`src/rtl/closest_hit_collector_if.sv`:
```
// Handshake and record bundle for the closest-hit collector.
// The slave modport is the collector side; the master modport is the traversal/shader side.
interface closest_hit_collector_if #(
    parameter int unsigned RAY_SLOTS = 16,
    parameter int unsigned FP_W      = 32,
    parameter int unsigned PRIM_W    = 24
);
    localparam int unsigned RAY_W = $clog2(RAY_SLOTS);

    // Ray start
    logic              init_valid;
    logic              init_ready;
    logic [RAY_W-1:0]  init_ray;
    logic [FP_W-1:0]   init_tmax;

    // Ray-triangle results
    logic              res_valid;
    logic              res_ready;
    logic [RAY_W-1:0]  res_ray;
    logic [FP_W-1:0]   res_t;
    logic [FP_W-1:0]   res_u;
    logic [FP_W-1:0]   res_v;
    logic [PRIM_W-1:0] res_prim;
    logic              res_hit;

    // Traversal complete
    logic              done_valid;
    logic              done_ready;
    logic [RAY_W-1:0]  done_ray;

    // Hit record toward shader dispatch
    logic              out_valid;
    logic              out_ready;
    logic [RAY_W-1:0]  out_ray;
    logic [FP_W-1:0]   out_t;
    logic [FP_W-1:0]   out_u;
    logic [FP_W-1:0]   out_v;
    logic [PRIM_W-1:0] out_prim;
    logic              out_hit;
    logic              out_err;

    // Culling query and statistics
    logic [RAY_W-1:0]  q_ray;
    logic [FP_W-1:0]   q_tmax;
    logic [7:0]        drop_cnt;

    modport slave (
        input  init_valid, init_ray, init_tmax,
        output init_ready,
        input  res_valid, res_ray, res_t, res_u, res_v, res_prim, res_hit,
        output res_ready,
        input  done_valid, done_ray,
        output done_ready,
        output out_valid, out_ray, out_t, out_u, out_v, out_prim, out_hit, out_err,
        input  out_ready,
        input  q_ray,
        output q_tmax, drop_cnt
    );

    modport master (
        output init_valid, init_ray, init_tmax,
        input  init_ready,
        output res_valid, res_ray, res_t, res_u, res_v, res_prim, res_hit,
        input  res_ready,
        output done_valid, done_ray,
        input  done_ready,
        input  out_valid, out_ray, out_t, out_u, out_v, out_prim, out_hit, out_err,
        output out_ready,
        output q_ray,
        input  q_tmax, drop_cnt
    );
endinterface

```
`src/rtl/closest_hit_collector.sv`:
```
// Closest-hit collector: keeps the nearest accepted hit per in-flight ray and emits one
// hit record per ray through a single-entry output register when traversal completes.
module closest_hit_collector #(
    parameter int unsigned RAY_SLOTS = 16,
    parameter int unsigned FP_W      = 32,
    parameter int unsigned PRIM_W    = 24
) (
    input logic                    clk,
    input logic                    rst,
    closest_hit_collector_if.slave bus_io
);
    localparam int unsigned RAY_W = $clog2(RAY_SLOTS);

    // Per-slot control state (reset) and payload (not reset)
    logic [RAY_SLOTS-1:0] active_q, active_d;
    logic [RAY_SLOTS-1:0] has_hit_q, has_hit_d;
    logic [FP_W-1:0]      best_t_q    [RAY_SLOTS];
    logic [FP_W-1:0]      best_t_d    [RAY_SLOTS];
    logic [FP_W-1:0]      best_u_q    [RAY_SLOTS];
    logic [FP_W-1:0]      best_u_d    [RAY_SLOTS];
    logic [FP_W-1:0]      best_v_q    [RAY_SLOTS];
    logic [FP_W-1:0]      best_v_d    [RAY_SLOTS];
    logic [PRIM_W-1:0]    best_prim_q [RAY_SLOTS];
    logic [PRIM_W-1:0]    best_prim_d [RAY_SLOTS];

    // Output record register
    logic              out_valid_q, out_valid_d;
    logic [RAY_W-1:0]  out_ray_q, out_ray_d;
    logic [FP_W-1:0]   out_t_q, out_t_d;
    logic [FP_W-1:0]   out_u_q, out_u_d;
    logic [FP_W-1:0]   out_v_q, out_v_d;
    logic [PRIM_W-1:0] out_prim_q, out_prim_d;
    logic              out_hit_q, out_hit_d;
    logic              out_err_q, out_err_d;

    logic [7:0]        drop_cnt_q, drop_cnt_d;
    logic [FP_W-1:0]   q_tmax_q, q_tmax_d;

    logic init_fire, res_fire, done_fire;
    logic res_active, res_better, res_take, res_drop;
    logic done_active, done_bypass;

    assign bus_io.init_ready = ~rst & ~active_q[bus_io.init_ray];
    assign bus_io.res_ready  = ~rst;
    assign bus_io.done_ready = ~rst & (~out_valid_q | bus_io.out_ready);

    assign init_fire = bus_io.init_valid & bus_io.init_ready;
    assign res_fire  = bus_io.res_valid & bus_io.res_ready;
    assign done_fire = bus_io.done_valid & bus_io.done_ready;

    // FP32 values with the sign clear order like unsigned integers, so a plain compare works.
    // Strict less-than keeps the earlier hit on a tie.
    assign res_active = active_q[bus_io.res_ray];
    assign res_better = bus_io.res_t < best_t_q[bus_io.res_ray];
    assign res_take   = res_fire & res_active & bus_io.res_hit & ~bus_io.res_t[FP_W-1]
                        & res_better;
    assign res_drop   = res_fire & ~res_active;

    assign done_active = active_q[bus_io.done_ray];
    assign done_bypass = res_take & (bus_io.res_ray == bus_io.done_ray);

    // Slot control next state; done clears before init sets so an init on a freed slot wins
    always_comb begin
        active_d  = active_q;
        has_hit_d = has_hit_q;
        if (res_take) begin
            has_hit_d[bus_io.res_ray] = 1'b1;
        end
        if (done_fire) begin
            active_d[bus_io.done_ray] = 1'b0;
        end
        if (init_fire) begin
            active_d[bus_io.init_ray]  = 1'b1;
            has_hit_d[bus_io.init_ray] = 1'b0;
        end
    end

    // Slot payload next state; init and a taken result never hit the same slot
    always_comb begin
        best_t_d    = best_t_q;
        best_u_d    = best_u_q;
        best_v_d    = best_v_q;
        best_prim_d = best_prim_q;
        if (res_take) begin
            best_t_d[bus_io.res_ray]    = bus_io.res_t;
            best_u_d[bus_io.res_ray]    = bus_io.res_u;
            best_v_d[bus_io.res_ray]    = bus_io.res_v;
            best_prim_d[bus_io.res_ray] = bus_io.res_prim;
        end
        if (init_fire) begin
            best_t_d[bus_io.init_ray] = bus_io.init_tmax;
        end
    end

    // Output record capture, with bypass of a same-cycle winning result
    always_comb begin
        out_valid_d = out_valid_q;
        out_ray_d   = out_ray_q;
        out_t_d     = out_t_q;
        out_u_d     = out_u_q;
        out_v_d     = out_v_q;
        out_prim_d  = out_prim_q;
        out_hit_d   = out_hit_q;
        out_err_d   = out_err_q;
        if (done_fire) begin
            out_valid_d = 1'b1;
            out_ray_d   = bus_io.done_ray;
            if (!done_active) begin
                out_t_d    = '0;
                out_u_d    = '0;
                out_v_d    = '0;
                out_prim_d = '0;
                out_hit_d  = 1'b0;
                out_err_d  = 1'b1;
            end else if (done_bypass) begin
                out_t_d    = bus_io.res_t;
                out_u_d    = bus_io.res_u;
                out_v_d    = bus_io.res_v;
                out_prim_d = bus_io.res_prim;
                out_hit_d  = 1'b1;
                out_err_d  = 1'b0;
            end else begin
                out_t_d    = best_t_q[bus_io.done_ray];
                out_u_d    = best_u_q[bus_io.done_ray];
                out_v_d    = best_v_q[bus_io.done_ray];
                out_prim_d = best_prim_q[bus_io.done_ray];
                out_hit_d  = has_hit_q[bus_io.done_ray];
                out_err_d  = 1'b0;
            end
        end else if (bus_io.out_ready) begin
            out_valid_d = 1'b0;
        end
    end

    // Saturating drop counter and registered culling query
    always_comb begin
        drop_cnt_d = drop_cnt_q;
        if (res_drop && (drop_cnt_q != 8'hFF)) begin
            drop_cnt_d = drop_cnt_q + 8'd1;
        end
        q_tmax_d = best_t_q[bus_io.q_ray];
    end

    // Control, output and statistics registers
    always_ff @(posedge clk or posedge rst) begin
        if (rst) begin
            active_q    <= '0;
            has_hit_q   <= '0;
            out_valid_q <= 1'b0;
            out_ray_q   <= '0;
            out_t_q     <= '0;
            out_u_q     <= '0;
            out_v_q     <= '0;
            out_prim_q  <= '0;
            out_hit_q   <= 1'b0;
            out_err_q   <= 1'b0;
            drop_cnt_q  <= '0;
            q_tmax_q    <= '0;
        end else begin
            active_q    <= active_d;
            has_hit_q   <= has_hit_d;
            out_valid_q <= out_valid_d;
            out_ray_q   <= out_ray_d;
            out_t_q     <= out_t_d;
            out_u_q     <= out_u_d;
            out_v_q     <= out_v_d;
            out_prim_q  <= out_prim_d;
            out_hit_q   <= out_hit_d;
            out_err_q   <= out_err_d;
            drop_cnt_q  <= drop_cnt_d;
            q_tmax_q    <= q_tmax_d;
        end
    end

    // Slot payload storage; only meaningful while the slot is active, so left unreset
    always_ff @(posedge clk) begin
        best_t_q    <= best_t_d;
        best_u_q    <= best_u_d;
        best_v_q    <= best_v_d;
        best_prim_q <= best_prim_d;
    end

    assign bus_io.out_valid = out_valid_q;
    assign bus_io.out_ray   = out_ray_q;
    assign bus_io.out_t     = out_t_q;
    assign bus_io.out_u     = out_u_q;
    assign bus_io.out_v     = out_v_q;
    assign bus_io.out_prim  = out_prim_q;
    assign bus_io.out_hit   = out_hit_q;
    assign bus_io.out_err   = out_err_q;
    assign bus_io.drop_cnt  = drop_cnt_q;
    assign bus_io.q_tmax    = q_tmax_q;

endmodule

```
`src/flat_wrapper.sv`:
```
// flat-port wrapper written by rule: the top's interface ports become plain ports
module closest_hit_collector_flat 
#(
    parameter int unsigned RAY_SLOTS = 16,
    parameter int unsigned FP_W      = 32,
    parameter int unsigned PRIM_W    = 24
)
  (clk, rst, bus_io_init_valid, bus_io_init_ray, bus_io_init_tmax, bus_io_init_ready, bus_io_res_valid, bus_io_res_ray, bus_io_res_t, bus_io_res_u, bus_io_res_v, bus_io_res_prim, bus_io_res_hit, bus_io_res_ready, bus_io_done_valid, bus_io_done_ray, bus_io_done_ready, bus_io_out_valid, bus_io_out_ray, bus_io_out_t, bus_io_out_u, bus_io_out_v, bus_io_out_prim, bus_io_out_hit, bus_io_out_err, bus_io_out_ready, bus_io_q_ray, bus_io_q_tmax, bus_io_drop_cnt);
  closest_hit_collector_if #(.RAY_SLOTS(RAY_SLOTS), .FP_W(FP_W), .PRIM_W(PRIM_W)) bus_io_i ();
  input logic clk;
  input logic rst;
  input wire logic [$bits(bus_io_i.init_valid)-1:0] bus_io_init_valid;
  input wire logic [$bits(bus_io_i.init_ray)-1:0] bus_io_init_ray;
  input wire logic [$bits(bus_io_i.init_tmax)-1:0] bus_io_init_tmax;
  output wire logic [$bits(bus_io_i.init_ready)-1:0] bus_io_init_ready;
  input wire logic [$bits(bus_io_i.res_valid)-1:0] bus_io_res_valid;
  input wire logic [$bits(bus_io_i.res_ray)-1:0] bus_io_res_ray;
  input wire logic [$bits(bus_io_i.res_t)-1:0] bus_io_res_t;
  input wire logic [$bits(bus_io_i.res_u)-1:0] bus_io_res_u;
  input wire logic [$bits(bus_io_i.res_v)-1:0] bus_io_res_v;
  input wire logic [$bits(bus_io_i.res_prim)-1:0] bus_io_res_prim;
  input wire logic [$bits(bus_io_i.res_hit)-1:0] bus_io_res_hit;
  output wire logic [$bits(bus_io_i.res_ready)-1:0] bus_io_res_ready;
  input wire logic [$bits(bus_io_i.done_valid)-1:0] bus_io_done_valid;
  input wire logic [$bits(bus_io_i.done_ray)-1:0] bus_io_done_ray;
  output wire logic [$bits(bus_io_i.done_ready)-1:0] bus_io_done_ready;
  output wire logic [$bits(bus_io_i.out_valid)-1:0] bus_io_out_valid;
  output wire logic [$bits(bus_io_i.out_ray)-1:0] bus_io_out_ray;
  output wire logic [$bits(bus_io_i.out_t)-1:0] bus_io_out_t;
  output wire logic [$bits(bus_io_i.out_u)-1:0] bus_io_out_u;
  output wire logic [$bits(bus_io_i.out_v)-1:0] bus_io_out_v;
  output wire logic [$bits(bus_io_i.out_prim)-1:0] bus_io_out_prim;
  output wire logic [$bits(bus_io_i.out_hit)-1:0] bus_io_out_hit;
  output wire logic [$bits(bus_io_i.out_err)-1:0] bus_io_out_err;
  input wire logic [$bits(bus_io_i.out_ready)-1:0] bus_io_out_ready;
  input wire logic [$bits(bus_io_i.q_ray)-1:0] bus_io_q_ray;
  output wire logic [$bits(bus_io_i.q_tmax)-1:0] bus_io_q_tmax;
  output wire logic [$bits(bus_io_i.drop_cnt)-1:0] bus_io_drop_cnt;
  assign bus_io_i.init_valid = bus_io_init_valid;
  assign bus_io_i.init_ray = bus_io_init_ray;
  assign bus_io_i.init_tmax = bus_io_init_tmax;
  assign bus_io_init_ready = bus_io_i.init_ready;
  assign bus_io_i.res_valid = bus_io_res_valid;
  assign bus_io_i.res_ray = bus_io_res_ray;
  assign bus_io_i.res_t = bus_io_res_t;
  assign bus_io_i.res_u = bus_io_res_u;
  assign bus_io_i.res_v = bus_io_res_v;
  assign bus_io_i.res_prim = bus_io_res_prim;
  assign bus_io_i.res_hit = bus_io_res_hit;
  assign bus_io_res_ready = bus_io_i.res_ready;
  assign bus_io_i.done_valid = bus_io_done_valid;
  assign bus_io_i.done_ray = bus_io_done_ray;
  assign bus_io_done_ready = bus_io_i.done_ready;
  assign bus_io_out_valid = bus_io_i.out_valid;
  assign bus_io_out_ray = bus_io_i.out_ray;
  assign bus_io_out_t = bus_io_i.out_t;
  assign bus_io_out_u = bus_io_i.out_u;
  assign bus_io_out_v = bus_io_i.out_v;
  assign bus_io_out_prim = bus_io_i.out_prim;
  assign bus_io_out_hit = bus_io_i.out_hit;
  assign bus_io_out_err = bus_io_i.out_err;
  assign bus_io_i.out_ready = bus_io_out_ready;
  assign bus_io_i.q_ray = bus_io_q_ray;
  assign bus_io_q_tmax = bus_io_i.q_tmax;
  assign bus_io_drop_cnt = bus_io_i.drop_cnt;
  closest_hit_collector #(.RAY_SLOTS(RAY_SLOTS), .FP_W(FP_W), .PRIM_W(PRIM_W)) u_core (.clk(clk), .rst(rst), .bus_io(bus_io_i));
endmodule
```
`config.mk`:
```
export PLATFORM = ihp-sg13g2
export DESIGN_NAME = closest_hit_collector_flat
export DESIGN_NICKNAME = d
export VERILOG_FILES = /design/src/rtl/closest_hit_collector_if.sv /design/src/rtl/closest_hit_collector.sv /design/src/flat_wrapper.sv
export SDC_FILE = /design/constraint.sdc
export NUM_CORES = 2
export LEC_CHECK = 0
export ABC_AREA = 1
export BUFFER_PORTS_ARGS = -buffer_cell sg13g2_buf_2
export CORE_MARGIN = 25
export CORE_UTILIZATION = 40
export CTS_BUF_LIST = sg13g2_buf_16
export DETAILED_ROUTE_END_ITERATION = 10
export PLACE_DENSITY = 0.7
export SYNTH_ARGS = -nofsm -noshare
export SYNTH_HDL_FRONTEND = slang
export SYNTH_SLANG_ARGS = --single-unit
```
`constraint.sdc`:
```
create_clock -name clk -period 5.1 [get_ports clk]
set_input_delay 0.51 -clock clk [delete_from_list [all_inputs] [get_ports clk]]
set_output_delay 0.51 -clock clk [all_outputs]
set_load 0.02 [all_outputs]
```
==> qor.txt <==
Run status - finished, violations left
Failing checks - fanout limit
Crit end category - flip-flop
Final HPWL DP - 457.4 mm
Worst R2R End - u_core.best_t_q[503]
Slew margin rel. - 64.80%
Placed cell area - 221100 sq um
IO Pins - 345
Die Ht - 782.2 microns
Root Driver - buf_16
CTS tree - done
Sw frac - 18.89%
Top cell type's share of synthesized area - 48.42%
Clock Pin Slew Worst Setup and Hold Paths - 0.03 ns
Fmax - 0.2189 GHz
Core area - 533700 sq um
Drt initial violations - 9757
Crit path max-delay family - buffers and inverters
Metal2 Use GR - 27.16%
Initial antenna violation count - 13
Fin. Hold Viols - 0
Synth Instances - 13630
Register area share after synthesis - 48.42%
Layout Skew - 0.02948 ns
Combinational fraction of design power - 6.7%
DRC - 0
DR pass1 iterations - 5
Top post-synthesis cells by area - dfrbpq_1 (48%), nand2_1 (11%), o21ai_1 (6.8%)
Crit. path cell count - 27
R2r worst-path depth - 28
Final Instance Area - 239000 sq um
CTS Buf Count - 339
Total power - 44.87 mW
Tap cells - 0
GR Util Metal4 - 1.186%
Cell-internal power - 36.38 mW
Max-fanout violation count - 1
Share of layout cells above drive strength 1 - 6.539%
Mapped cell area - 214500 sq um
Count leader, synth - nand2_1
Warnings, synthesis - 1
Top Usage Layer GRT - Metal2
Setup Buffers After CTS - 0
Post-synth top area cell - dfrbpq_1
Worst setup SP type - input pin
DIE WIDTH - 782.2 microns
Req. time, crit path - 5.41 ns
Worst-Skew Late Latency - 0.45 ns
Static Leak - 19660 nW
# resized after CTS - 0
Seq pwr share - 55.7%
Starting Density - 40.18%
Post-DRT Antenna Nets - 0
Filler cell count - 31900
Post-synth top cells - nand2_1 (3111), dfrbpq_1 (2119), o21ai_1 (1599)
Worst hold-check path type - input pin to flip-flop
Pwr per Cell Area - 187.8 nW/um^2
Critical path fanouts, max - 8
Vias in the first global route - 103700
Crit-path max cell delay - 0.38 ns
Reg-to-Reg Start - u_core.best_t_q[322]
Yosys cell types - 35
Clock Sink Count - 2119
Clk buf depth - 4
Global route total overflow - 0
Clock Power Share - 37.6%
Top_reg_cell synth - dfrbpq_1
CP startpoint - bus_io_res_ray[0]
Buf+Inv Stages, Crit Path - 12
Setup crit end - u_core.best_t_q[503]
Largest net degree at the start of global routing - 9
Die area - 611900 sq um
Synth Register Bits - 2119
Psw - 8.478 mW
Worst-margin pin slew - 0.8825 ns
Final Max Tran Viols - 0
Global-route wire length before repair - 846.8 mm
Global Route Usage Sum - 11.95%
Via density - 6.611
Row count - 193
Total negative slack - 0 ns
H-Tree Depth - 6
Tcrit/Tclk final - 89.58%
# hold bufs at CTS - 0
Post-place setup slack - 0.3040 ns
Final core utilization - 44.78%
Syn_area_per_cell - 15.73 sq um
Area Growth Syn to Fin - 11.44%
Final nets - 16610
Crit path time final - 4.569 ns
Wirelength per Cell - 36.10 microns
Unrepaired setup endpoints after global routing - false
Post-Route WL - 595.2 mm
Final setup margin - 0.5314 ns
Data arrival time of the critical path - 4.88 ns
CP Class - input pin to flip-flop
Critical path's slowest cell - nand4_1
Max cap viols - 0
FF-to-FF setup slack - 1.39 ns
Input/output buffers - 344
Endpoints failing setup - 0
Global routing Metal3 resource utilization - 19.92%
Via count - 109000
Gpl congestion - 0.5649
Worst IR Drop VDD - 7.334 mV
worst min path at each step:
stage | startpoint | endpoint | cells past startpoint
3_5_place_dp | u_core.best_u_q[207] | u_core.best_u_q[207] | 2
5_1_grt | bus_io_res_u[1] | u_core.best_u_q[65] | 3
3_3_place_gp | u_core.best_prim_q[224] | u_core.best_prim_q[224] | 2
6_report | bus_io_res_valid | u_core.bus_io.drop_cnt[7] | 3
2_1_floorplan | u_core.best_prim_q[110] | u_core.best_prim_q[110] | 2
4_1_cts | bus_io_res_u[1] | u_core.best_u_q[65] | 3
power groups by stage:
stage | Sequential [mW] | Clock (mW) | Combinational, mW
6_report | 25.0 | 16.9 | 3.02
5_1_grt | 25.1 | 17.4 | 3.31
4_1_cts | 24.9 | 16.8 | 2.93
3_5_place_dp | 25.1 | 0 | 2.91
3_3_place_gp | 25.1 | 0 | 2.86
2_1_floorplan | 24.5 | 0 | 2.54
logic make-up after synthesis:
| group | Yosys count | synth area share (%) |
|---|---|---|
| xor gates and xnor gates | 13 | 0.08801 |
| AOI/OAI and AO/OA | 3582 | 16.23 |
| buffers and inverters | 2301 | 13.94 |
| and+or+nand+nor | 5617 | 21.32 |
| other | 1 | 0.003385 |
| DFF | 2119 | 48.42 |
layout by cell type, fill, tap and decap left out, types with 2 or more instances in the layout:
cell,netlist,routed
a21o_1,10,10
a21oi_1,701,701
a22oi_1,1271,1271
and2_1,19,19
antennanp,0,3
buf_1,1244,1830
buf_16,214,397
buf_2,114,541
buf_4,83,42
buf_8,294,71
dfrbpq_1,2119,2119
inv_1,338,339
inv_2,12,12
nand2_1,3111,3111
nand2_2,5,5
nand2b_1,157,157
nand3_1,943,943
nand3b_1,4,4
nand4_1,139,139
nor2_1,88,88
nor2_2,3,3
nor2b_1,508,508
nor2b_2,2,2
nor3_1,502,502
nor4_1,126,126
o21ai_1,1599,1599
or4_1,7,7
tiehi,1,1920
xnor2_1,8,8
xor2_1,5,5
routing by layer:
metal / vias to the layer above / wire, microns
Metal4: 399 / 52090
Metal5: - / 5558
Metal3: 5994 / 270400
Metal2: 50840 / 267100
Metal1: 51770 / -
sequential cells by signal, indices dropped and copies added, names as in the netlist, 4 cells and up:
register                count
u_core.bus_io.drop_cnt      8
u_core.bus_io.out_u        32
u_core.best_u_q           512
u_core.best_t_q           512
u_core.bus_io.q_tmax       32
u_core.bus_io.out_v        32
u_core.has_hit_q           16
u_core.best_prim_q        384
u_core.bus_io.out_t        32
u_core.best_v_q           512
u_core.bus_io.out_ray       4
u_core.bus_io.out_prim     24
u_core.active_q            16
tightest hold or removal path: stages:
cell	delay (ns)
buf_2	0.06
nand4_1	0.04
nand2b_1	0.05
stage by stage:
stage                     hold slack (ns)  std cells
after floorplan                    0.2666      15550
after global placement             0.2766      16090
after detailed placement           0.2808      16090
after CTS                         0.07367      16490
after global routing               0.1038      16490
final                              0.2704      16490
cell type report:
type                       instances  area [sq um]  share of cell area (%)
tie                             1920         13930                   5.831
multi-input combinational       9212         80750                   33.79
sequential                      2119        103800                   43.44
clock inverter                     2         16.33                0.006833
timing repair buffer            2487         20610                   8.624
clock buffer                     394         17870                   7.478
antenna                            3         16.33                0.006833
inverter                         352          1980                  0.8283
No activity file was read; power rests on OpenSTA's default activity.
